==> config.mk <==
export PLATFORM = asap7
export DESIGN_NAME = axis_packet_mux
export DESIGN_NICKNAME = d
export VERILOG_FILES = /design/src/rtl/axis_mux_pkg.sv /design/src/rtl/axis_rr_arbiter.sv /design/src/rtl/axis_packet_mux.sv
export SDC_FILE = /design/constraint.sdc
export NUM_CORES = 1
export LEC_CHECK = 0
export BUFFER_PORTS_ARGS = -buffer_cell BUFx2_ASAP7_75t_R
export CORE_MARGIN = 1
export CORE_UTILIZATION = 53
export CORNER = BC
export CTS_CLUSTER_DIAMETER = 30
export DETAILED_ROUTE_END_ITERATION = 8
export PLACE_DENSITY = 0.84
export RECOVER_POWER = 100
export SYNTH_ARGS = -nofsm -noshare
export SYNTH_HDL_FRONTEND = slang
export SYNTH_HIERARCHICAL = 1
export SYNTH_MINIMUM_KEEP_SIZE = 0
export SYNTH_SLANG_ARGS = --single-unit
==> constraint.sdc <==
# times in ps, capacitances in fF
create_clock -name clk -period 505 [get_ports clk]
set_input_delay 101 -clock clk [delete_from_list [all_inputs] [get_ports clk]]
set_output_delay 101 -clock clk [all_outputs]
set_load 1 [all_outputs]
==> src/rtl/axis_mux_pkg.sv <==
// Shared types and helpers for the AXI-Stream packet mux family
// (mux, and the future demux/crossbar that reuse the arbiter).
package axis_mux_pkg;

    // Packet-level FSM: IDLE arbitrates, XFER forwards one whole packet.
    typedef enum logic [0:0] {
        IDLE = 1'b0,
        XFER = 1'b1
    } state_t;

    // Arbitration modes.
    localparam int ARB_RR    = 0;
    localparam int ARB_FIXED = 1;

    // Width of an index able to address n sources (never below 1 bit).
    function automatic int idx_w(input int n);
        return (n <= 2) ? 1 : $clog2(n);
    endfunction

endpackage

==> src/rtl/axis_rr_arbiter.sv <==
// Combinational N-way arbiter. Round-robin scans upward from ptr_i with
// wrap-around; fixed priority always scans from index 0 (ptr_i ignored).
module axis_rr_arbiter
    import axis_mux_pkg::*;
#(
    parameter int NUM_SRC  = 4,
    parameter int ARB_MODE = ARB_RR,
    parameter int SRC_W    = idx_w(NUM_SRC)
) (
    input  logic [NUM_SRC-1:0] req_i,
    input  logic [SRC_W-1:0]   ptr_i,
    output logic [SRC_W-1:0]   grant_o,
    output logic               any_req_o
);

    int               start;
    int               idx;
    logic [SRC_W-1:0] idx_s;
    logic             found;

    // First requester at or after the start index, wrapping past NUM_SRC-1.
    always_comb begin
        grant_o = '0;
        found   = 1'b0;
        idx     = 0;
        idx_s   = '0;
        start   = (ARB_MODE == ARB_FIXED) ? 0 : int'(ptr_i);
        for (int k = 0; k < NUM_SRC; k++) begin
            idx   = (start + k) % NUM_SRC;
            idx_s = SRC_W'(idx);
            if (!found && req_i[idx_s]) begin
                grant_o = idx_s;
                found   = 1'b1;
            end
        end
        any_req_o = |req_i;
    end

endmodule

==> src/rtl/axis_packet_mux.sv <==
// N-input to 1-output AXI-Stream packet multiplexer. Arbitration happens
// only between packets; the granted source's packet is forwarded beat by
// beat through a single registered output stage.
//
// Handshake: a beat moves on any interface exactly in the cycle where its
// valid and ready are both high at the rising edge. Valid never waits for
// ready; once the output presents a beat (m_valid=1) it holds m_* stable
// until m_ready accepts it. s_ready is the only combinational output and
// depends on m_ready/m_valid through can_load, never on s_valid.
module axis_packet_mux
    import axis_mux_pkg::*;
#(
    parameter int NUM_SRC  = 4,
    parameter int DATA_W   = 8,
    parameter int ARB_MODE = ARB_RR,
    parameter int SRC_W    = $clog2(NUM_SRC)
) (
    input  logic                      clk,
    input  logic                      rst,
    input  logic [NUM_SRC-1:0]        s_valid,
    input  logic [NUM_SRC-1:0]        s_last,
    input  logic [NUM_SRC*DATA_W-1:0] s_data,
    output logic [NUM_SRC-1:0]        s_ready,
    output logic                      m_valid,
    output logic                      m_last,
    output logic [DATA_W-1:0]         m_data,
    output logic [SRC_W-1:0]          m_src,
    input  logic                      m_ready,
    output logic                      busy
);

    state_t              state_q;
    logic [SRC_W-1:0]    grant_q;
    logic [SRC_W-1:0]    ptr_q;
    logic                m_valid_q;
    logic                m_last_q;
    logic [DATA_W-1:0]   m_data_q;
    logic [SRC_W-1:0]    m_src_q;

    logic                can_load;
    logic [SRC_W-1:0]    arb_grant;
    logic                arb_any;
    logic                sel_valid;
    logic                sel_last;
    logic [DATA_W-1:0]   sel_data;
    logic [SRC_W-1:0]    ptr_d;

    axis_rr_arbiter #(
        .NUM_SRC  (NUM_SRC),
        .ARB_MODE (ARB_MODE),
        .SRC_W    (SRC_W)
    ) u_arb (
        .req_i     (s_valid),
        .ptr_i     (ptr_q),
        .grant_o   (arb_grant),
        .any_req_o (arb_any)
    );

    // Output register may take a new value when empty or being drained.
    always_comb begin
        can_load = m_ready | ~m_valid_q;
    end

    // Select the granted source's beat and the pointer that follows it.
    always_comb begin
        sel_valid = s_valid[grant_q];
        sel_last  = s_last[grant_q];
        sel_data  = '0;
        for (int i = 0; i < NUM_SRC; i++) begin
            if (grant_q == SRC_W'(i)) begin
                sel_data = s_data[i*DATA_W +: DATA_W];
            end
        end
        ptr_d = (grant_q == SRC_W'(NUM_SRC - 1)) ? '0 : grant_q + SRC_W'(1);
    end

    // Only the granted source sees ready, and only while the output can load.
    always_comb begin
        s_ready = '0;
        if (state_q == XFER && can_load) begin
            s_ready[grant_q] = 1'b1;
        end
    end

    // Packet FSM together with the registered output stage.
    always_ff @(posedge clk) begin
        if (rst) begin
            state_q   <= IDLE;
            grant_q   <= '0;
            ptr_q     <= '0;
            m_valid_q <= 1'b0;
            m_last_q  <= 1'b0;
            m_data_q  <= '0;
            m_src_q   <= '0;
        end else begin
            case (state_q)
                IDLE: begin
                    // Let the last beat of the previous packet drain.
                    if (can_load) begin
                        m_valid_q <= 1'b0;
                    end
                    if (arb_any) begin
                        grant_q <= arb_grant;
                        state_q <= XFER;
                    end
                end
                XFER: begin
                    if (can_load) begin
                        if (sel_valid) begin
                            m_valid_q <= 1'b1;
                            m_last_q  <= sel_last;
                            m_data_q  <= sel_data;
                            m_src_q   <= grant_q;
                            if (sel_last) begin
                                state_q <= IDLE;
                                ptr_q   <= ptr_d;
                            end
                        end else begin
                            // Source paused mid-packet: emit a bubble, keep the grant.
                            m_valid_q <= 1'b0;
                        end
                    end
                end
                default: begin
                    state_q <= IDLE;
                end
            endcase
        end
    end

    // Drive the registered outputs and the state flag.
    always_comb begin
        m_valid = m_valid_q;
        m_last  = m_last_q;
        m_data  = m_data_q;
        m_src   = m_src_q;
        busy    = (state_q == XFER);
    end

    // At most one source may be offered ready at any time.
    a_ready_onehot: assert property (@(posedge clk) disable iff (rst) $onehot0(s_ready));

endmodule

Word level (Yosys, flattened, before mapping)
Index checks and enable logic that the tools add are counted.
- flip-flop bits (word level): 17
- logic and storage cells: 75
- $add $sub $neg: 4
- $lt $le $gt $ge: 6
- eq/ne operators: 5
- multiplexer cells: 36
- bitwise operators: 3
- reduce and logical (&&, ||, !) cells: 14
- operators by type and width (kind ; number):
    $mux 8 ; 4
    $mux 1 ; 17
    $lt 2x3->1 const B ; 5
    $bmux 1 s2 ; 6
    $mux 2 ; 5
    $logic_and 1x1->1 ; 5
    $add 2x1->2 const B ; 2
    $add 2x2->2 const B ; 2
    $eq 2x2->1 const B ; 2
    $mux 4 ; 1
    $pmux 1 s2 ; 2
    $reduce_and 2->1 ; 2
    $reduce_and 4->1 ; 1
    $reduce_or 4->1 ; 1
    $logic_not 1->1 ; 3
    $reduce_and 3->1 ; 1
    $demux 1 s2 ; 1
    $eq 2x1->1 const B ; 1
    $ge 2x1->1 const B ; 1
    $logic_not 2->1 ; 1
    $ne 2x1->1 const B ; 1
    $ne 2x2->1 const B ; 1
    $not 1->1 ; 2
    $or 1x1->1 ; 1

Depth between registers and ports, before layout
Gate-level depths: netlist (run 1).
- word-level depth: 12
- mapped depth: 7
- gate-level depth less buffers: 6

Modules after synthesis
The synthesis (run 1) kept the hierarchy.
- modules (own cells, without submodules) (module ; instances ; cells an instance ; area an instance (µm²) ; sequential area each (µm²)):
    axis_packet_mux ; 1 ; 153 ; 17.029 ; 4.957
    axis_rr_arbiter ; 1 ; 15 ; 1.400 ; 0.000

Worst setup path before layout (run 1)
Ideal clock, no wire load.
- path kind: in2out
- start point: input m_ready
- end point: output s_ready[3]
- arrival time: 155.4 ps
- required time: 404.0 ps
- slack: 248.6 ps
- stages on the path: 4
- buffers on the path: 0
- cells stage by stage: NOR2x1 > OR2x2 > OR3x1 > INVx1
- word-level cells in the longest chain between the ends: 3
- RTL lines (what ; line ; RTL):
    start, declared ; axis_packet_mux.sv:28 ; input logic m_ready,
    $or 1x1->1 ; axis_packet_mux.sv:61 ; can_load = m_ready | ~m_valid_q;
    $logic_and 1x1->1 ; axis_packet_mux.sv:80 ; if (state_q == XFER && can_load) begin
    $mux 4 ; axis_packet_mux.sv:80 ;
    end, declared ; axis_packet_mux.sv:23 ; output logic [NUM_SRC-1:0] s_ready,
No other way between the ends.

Worst setup path in the final report (run 1)
- start point: register grant_q[0]
- end point: output s_ready[1]
- word-level cells in the longest chain between the ends: 5
- elaborated cells on any way between the ends: 6
- those cells by class: order compare: 2; mux: 3; reduce/logical: 1
- RTL lines (what ; line ; RTL):
    start, declared ; axis_packet_mux.sv:33 ; logic [SRC_W-1:0] grant_q;
    start signal, assigned ; axis_packet_mux.sv:103 ; grant_q <= arb_grant;
    $lt 2x3->1 (not written as such) or $ge 2x1->1 (tied branches) ; axis_packet_mux.sv:81 ; s_ready[grant_q] = 1'b1;
    $logic_and 1x1->1 (not written as such) ; axis_packet_mux.sv:81 ;
    $mux 1 (not written as such) ; axis_packet_mux.sv:81 ;
    $demux 1 s2 * ; axis_packet_mux.sv:81 ;
    $mux 4 * ; axis_packet_mux.sv:80 ;
Every way passes the cells marked *; elsewhere a longest branch is shown, timed or not.

==> reports/qor.yml, run 1 <==
path_cells: "INVx1, AND3x1, BUFx2"
seqCellArea_um2: 4.96
crit_fanout: 30
r2r-start: "grant_q[1]$_SDFFE_PP0P_"
synth-compound-area-share_pct: 32.2
layout-drive-gt1-share_pct: 53.4
synthTopCellsByArea: "DFFHQNx1, OA211x2, AO21x1, AND2x2, NAND2x1"
hold_buffers: 0
grt.overflow.total: 0
first_iter_violations: 44
yosysTopAreaCellShare_pct: 26.9
syn_avg_cell_area_um2: 0.110
htreeDepth: 1
drc: 0
clockRootBuffer: "BUFx2"
r2r_cells: 5
syn_to_final_growth_pct: 25.1
grt_max_degree: 31
period_share_pct: 70.0
port_buffers: 59
numCtsBuffers: 3
synth_area_um2: 18.4
via_per_inst: 5.90
worst_slack_ps: 152
wl_m2_um: 141
hp-class: "flop to flop"
track_usage_pct: 8.03
drt_pass1_iterations: 2
cts_buffer_depth: 2
synth_xor_area_share_pct: 0.870
clock_sinks: 17
num_rows: 21
core_area_um2: 33.1
dieWidth_um: 7.90
p_leak_nw: 14.1
p_per_area_mw_per_mm2: 7280
antenna_cells: 0
cp_slowest_cell: "DFFHQNx1"
cts_resized: 0
endpoint: "s_ready[1]"
grt_pass1_wl_um: 637
cp.arrival_ps: 252
relSlewSlack_pct: 54.8
cts_tree: "built"
clk_latency_ps: 33
dieArea_um2: 62.3
path_clk_slew_ps: 23
maxCapViolCount: 0
wirelength_um: 375
tightest_slew_ps: 145
chipHeight_um: 7.90
syn_inst: 168
ant_nets: 0
wl_per_cell_um: 1.44
start_util_pct: 55.7
io_pins: 60
critical_path_class: "flop to primary output"
period_needed_ps: 353
ir_worst_vdd_mv: 4.33
worstHoldPathCells: 1
finalClockSkew_ps: 3.10
finalSetupViolCount: 0
hold_violations: 0
r2r-end: "busy$_SDFF_PP0_"
reg2reg_slack_ps: 194
vias: 1541
crit_start: "grant_q[0]$_SDFFE_PP0P_"
gp_congestion: 0.490
yosysTopAreaCell: "DFFHQNx1"
finalSetupTns_ps: 0
syn_nets: 211
worstSetupEndpointType: "primary output"
synth.distinct_cells: 21
synth_comb_area_leader: "compound AO/OA/AOI/OAI gates"
fillCellCount: 186
grt_pass1_vias: 1602
fmax_mhz: 2830
outcome: "complete, no violations"
multi_input_area_um2: 11.2
top_layer: "M5"
ys_seq_elements: 17
synth_fa_ha_area_share_pct: 0
dp_slack_ps: 191
start_kind: "flop"
seq_area_frac_synth_pct: 26.9
post-dp-hpwl_um: 306
fin_nets: 263
synth-simple-area-share_pct: 27.6
wl_m4_um: 46
holdWs_ps: 41.4
wl_m3_um: 158
yosysWarnings: 33
max_stage_delay_ps: 93
postCtsSetupBuffers: 0
slew_viol_final: 0
grt_setup_unrepaired: "no"
required_ps: 404
==> worst min path at each step <==
stage	start	endpoint	slack [ps]
floorplan	ptr_q[0]$_SDFFE_PP0P_	ptr_q[0]$_SDFFE_PP0P_	39
global placement	ptr_q[1]$_SDFFE_PP0P_	ptr_q[1]$_SDFFE_PP0P_	41
detailed placement	ptr_q[1]$_SDFFE_PP0P_	ptr_q[1]$_SDFFE_PP0P_	40
CTS	ptr_q[1]$_SDFFE_PP0P_	ptr_q[1]$_SDFFE_PP0P_	41
global route	ptr_q[0]$_SDFFE_PP0P_	ptr_q[0]$_SDFFE_PP0P_	44
finish	ptr_q[1]$_SDFFE_PP0P_	ptr_q[1]$_SDFFE_PP0P_	41
==> routing by layer <==
| metal | track usage [%] | vias to the layer above |
|---|---|---|
| M7 | 0 | - |
| M6 | 0 | 0 |
| M1 | - | 654 |
| M5 | 4.21 | 0 |
| M4 | 3.79 | 35 |
| M2 | 16.9 | 754 |
| M3 | 14.9 | 98 |
==> flip-flops by register name, indices dropped and copies added (netlist names) <==
name	count
m_src	2
m_last	1
m_valid	1
m_data	8
busy	1
ptr_q	2
grant_q	2
==> kinds of logic (layout without fill, tap and decap cells) <==
logic type	Yosys count	in the layout
compound gates	55	55
simple gates	58	58
xor+xnor	1	1
buf+inv	37	88
flops	17	17
==> power breakdown <==
group          switching, mW  total (mW)  internal [mW]
registers            0.00848      0.0688         0.0604
logic                 0.0296      0.0724         0.0428
clock network         0.0160      0.0266         0.0106
==> worst max-delay path: cells and delay by family, from the launching register on <==
kind	cells	cell delay, ps
buffers and inverters	2	93
AND/OR/NAND/NOR	1	29
flip-flops	1	93
==> cell usage in the layout, fill, tap and decap left out <==
cell,instances
AND2x2,18
AND3x1,4
AO21x1,20
AO32x1,1
AOI211x1,4
AOI21x1,3
BUFx2,63
DFFHQNx1,17
INVx1,24
INVx2,1
NAND2x1,18
NOR2x1,4
OA211x2,15
OA21x2,10
OAI21x1,2
OR2x2,9
OR3x1,4
OR4x1,1
XOR2x2,1
==> layout make-up <==
cell class                 instances  area share [%]
clock buffer                       4            1.27
inverter                          25            4.81
multi-input combinational        114            48.5
sequential                        17            21.5
tap                               42            5.31
timing repair buffer              59            18.7
==> Yosys cell counts <==
cell       n
AND2x2    18
AND3x1     4
AO21x1    19
AO21x2     1
AO32x1     1
AOI211x1   4
AOI21x1    3
BUFx2      8
BUFx6f     4
DFFHQNx1  17
INVx1     23
INVx2      2
NAND2x1   18
NOR2x1     4
OA211x2   15
OA21x2    10
OAI21x1    2
OR2x2      9
OR3x1      4
OR4x1      1
XOR2x2     1
==> per-stage QoR <==
stage               power [mW]  instances  instance area (um2)  utilization [%]
CTS                      0.168        261                 23.1             69.8
floorplan                0.129        168                 18.4                -
detailed placement       0.143        257                 22.8             68.9
global placement         0.142        257                 22.8             68.9
finish                   0.168        261                 23.1             69.7
global route             0.173        261                 23.1             69.7
Note: power is estimated with default switching activity, not from simulation.
==> inputs of run 2 (changes only) <==
--- a/config.mk
+++ b/config.mk
@@ -5,13 +5,14 @@
 export SDC_FILE = /design/constraint.sdc
 export NUM_CORES = 1
 export LEC_CHECK = 0
+export ABC_AREA = 1
 export BUFFER_PORTS_ARGS = -buffer_cell BUFx2_ASAP7_75t_R
 export CORE_MARGIN = 1
-export CORE_UTILIZATION = 53
+export CORE_UTILIZATION = 47
 export CORNER = BC
 export CTS_CLUSTER_DIAMETER = 30
 export DETAILED_ROUTE_END_ITERATION = 8
-export PLACE_DENSITY = 0.84
+export PLACE_DENSITY = 0.76
 export RECOVER_POWER = 100
 export SYNTH_ARGS = -nofsm -noshare
 export SYNTH_HDL_FRONTEND = slang
==> constraint.sdc (replaced) <==
# times in ps, capacitances in fF
create_clock -name clk -period 290 [get_ports clk]
set_input_delay 58 -clock clk [delete_from_list [all_inputs] [get_ports clk]]
set_output_delay 58 -clock clk [all_outputs]
set_load 1 [all_outputs]
==> run 2 against run 1 <==
Worst hold slack gained 1.1 ps. Sequential cell count is the same. Design area grew 24%. Power grew 110%.
==> reports/qor.yml, run 2 <==
outcome: "complete, no violations"  # unchanged
fillCellCount: 276  # was 186
grt_max_degree: 15  # was 31
multi_input_area_um2: 15.7  # was 11.2 um2
syn_nets: 253  # was 211
grt_pass1_wl_um: 763  # was 637 um
synth_fa_ha_area_share_pct: 0  # unchanged
drc: 0  # unchanged
wl_m3_um: 196  # was 158 um
grt_setup_unrepaired: "no"  # unchanged
dieArea_um2: 82.5  # was 62.3 um2
cts_resized: 0  # unchanged
ir_worst_vdd_mv: 2.96  # was 4.33 mV
syn_avg_cell_area_um2: 0.112  # was 0.110 um2
yosysMostFrequentCell: "NOR2x1"  # was INVx1
clock_sinks: 17  # unchanged
seqCellArea_um2: 4.96  # unchanged
relSlewSlack_pct: 73.5  # was 54.8%
wl_m4_um: 47  # was 46 um
post-dp-hpwl_um: 386  # was 306 um
yosysWarnings: 33  # unchanged
required_ps: 232  # was 404 ps
synth-simple-area-share_pct: 35.6  # was 27.6%
tightest_slew_ps: 84.8  # was 145 ps
reg2reg_slack_ps: 37  # was 194 ps
finalSetupTns_ps: 0  # unchanged
p_per_area_mw_per_mm2: 12600  # was 7280 mW/mm2
period_share_pct: 90.9
hold_buffers: 0  # unchanged
final_cell_mix: "BUFx2, NOR2x1, INVx1"  # was BUFx2, INVx1, AO21x1
cts_tree: "built"  # unchanged
io_pins: 60  # unchanged
dieWidth_um: 9.08  # was 7.90 um
yosysTopAreaCellShare_pct: 21.0  # was 26.9%
first_iter_violations: 25  # was 44
chipHeight_um: 9.08  # was 7.90 um
pwr-share-comb_pct: 48.9  # was 43.1%
finalSetupViolCount: 0  # unchanged
wl_m2_um: 172  # was 141 um
syn_inst: 210  # was 168
clk_latency_ps: 33  # about the same
grt.overflow.total: 0  # unchanged
crit_fanout: 12  # was 30
synth_common_cells: "NOR2x1, INVx1, NAND2x1, AOI21x1, DFFHQNx1"  # was INVx1, AO21x1, AND2x2, NAND2x1, DFFHQNx1
layout-drive-gt1-share_pct: 32.3  # was 53.4%
synth.distinct_cells: 27  # was 21
via_per_inst: 5.70  # was 5.90
p_switching_uw: 144  # was 54.0 uW
finalClockSkew_ps: 2.57  # was 3.10 ps
numCtsBuffers: 3  # unchanged
holdWs_ps: 42.5  # was 41.4 ps
hold_violations: 0  # unchanged
maxCapViolCount: 0  # unchanged
vias: 1818  # was 1541
path_clk_slew_ps: 24  # was 23 ps
cp.arrival_ps: 206  # was 252 ps
synth-compound-area-share_pct: 29.7  # was 32.2%
seq_area_frac_synth_pct: 21.0  # was 26.9%
wl_per_cell_um: 1.42  # was 1.44 um
syn_to_final_growth_pct: 21.5  # was 25.1%
cts_buffer_depth: 2  # unchanged
hp-class: "flop to flop"  # unchanged
ys_seq_elements: 17  # unchanged
grt_pass1_vias: 1859  # was 1602
seq_power_share_pct: 32.4  # was 41.0%
start_util_pct: 49.8  # was 55.7%
postCtsSetupBuffers: 0  # unchanged
period_needed_ps: 264
synth_xor_area_share_pct: 1.42  # was 0.870%
start_kind: "flop"  # unchanged
synth_area_um2: 23.6  # was 18.4 um2
core_area_um2: 47.4  # was 33.1 um2
wirelength_um: 454  # was 375 um
port_buffers: 59  # unchanged
largest_register_ffs: 8  # unchanged
clockRootBuffer: "BUFx2"  # unchanged
gp_congestion: 0.516  # was 0.490
swShare_pct: 40.1  # was 32.2%
critical_path_class: "flop to primary output"  # unchanged
fin_nets: 313  # was 263
slew_viol_final: 0  # unchanged
internal_power_uw: 215  # was 114 uW
synthTopCellsByArea: "DFFHQNx1, NOR2x1, AOI21x1, NAND2x1, OAI21x1"  # was DFFHQNx1, OA211x2, AO21x1, AND2x2, NAND2x1
num_rows: 25  # was 21
drt_pass1_iterations: 2  # unchanged
p_leak_nw: 16.8  # was 14.1 nW
antenna_cells: 0  # unchanged
synth_comb_area_leader: "simple AND/OR/NAND/NOR gates"  # was compound AO/OA/AOI/OAI gates
p_clk_share_pct: 18.7  # was 15.8%
track_usage_pct: 7.33  # was 8.03%
final_common_cell: "BUFx2"  # unchanged
synth-main-ff-cell: "DFFHQNx1"  # unchanged
htreeDepth: 1  # unchanged
ant_nets: 0  # unchanged
yosysTopAreaCell: "DFFHQNx1"  # unchanged
async_flop_share_pct: 0  # unchanged
fin_util_pct: 60.5  # was 69.7%
worstSetupEndpointType: "primary output"  # unchanged
fmax_mhz: 3790
-- run 2: final timing paths --
kind / startpoint / depth (start not counted) / to
min reg2reg: m_src[1]$_SDFFE_PP0P_ / 1 / m_src[1]$_SDFFE_PP0P_
max reg2reg: grant_q[0]$_SDFFE_PP0P_ / 7 / m_src[0]$_SDFFE_PP0P_
max: grant_q[1]$_SDFFE_PP0P_ / 4 / s_ready[2]
min: m_src[1]$_SDFFE_PP0P_ / 1 / m_src[1]$_SDFFE_PP0P_
-- run 2: worst max-delay path: stages (launching register included) --
cell and delay [ps]:
DFFHQNx1 63, INVx1 30, BUFx2 39, AND3x1 24, BUFx2 14
-- run 2: power by group through the flow --
stage / clock network [mW] / logic, mW / registers, mW
after floorplan: 0 / 0.157 / 0.115
after global placement: 0 / 0.178 / 0.121
after detailed placement: 0 / 0.179 / 0.121
after CTS: 0.0680 / 0.180 / 0.118
after global routing: 0.0707 / 0.185 / 0.117
final: 0.0673 / 0.176 / 0.117
-- run 2: metrics by stage --
| step | cells | cell area [um2] | power (mW) | setup slack (ps) |
|---|---|---|---|---|
| 2_1_floorplan | 210 | 23.6 | 0.272 | 107 |
| 3_3_place_gp | 315 | 28.4 | 0.299 | 77.4 |
| 3_5_place_dp | 315 | 28.4 | 0.301 | 74.5 |
| 4_1_cts | 319 | 28.9 | 0.365 | 40.2 |
| 5_1_grt | 319 | 28.6 | 0.373 | 18.4 |
| 6_report | 319 | 28.6 | 0.360 | 26.4 |
-- run 2: logic make-up (layout without fill, tap and decap cells) --
logic type             Yosys count  in the layout
AND/OR/NAND/NOR                 91             91
AO/OA/AOI/OAI                   59             59
XOR/XNOR                         2              2
flip-flops                      17             17
buffers and inverters           41            100
-- run 2: cell type report --
class / instances / area share (%)
multi-input combinational: 152 / 54.7
sequential: 17 / 17.3
timing repair buffer: 64 / 16.4
tap: 50 / 5.09
inverter: 32 / 4.94
clock buffer: 4 / 1.58
-- run 2: metal layers --
layer	part of all wire, %	track usage (%)
M7	0	0
M6	0	0
M5	8.4	2.98
M4	10	3.41
M3	43	13.9
M2	38	15.5
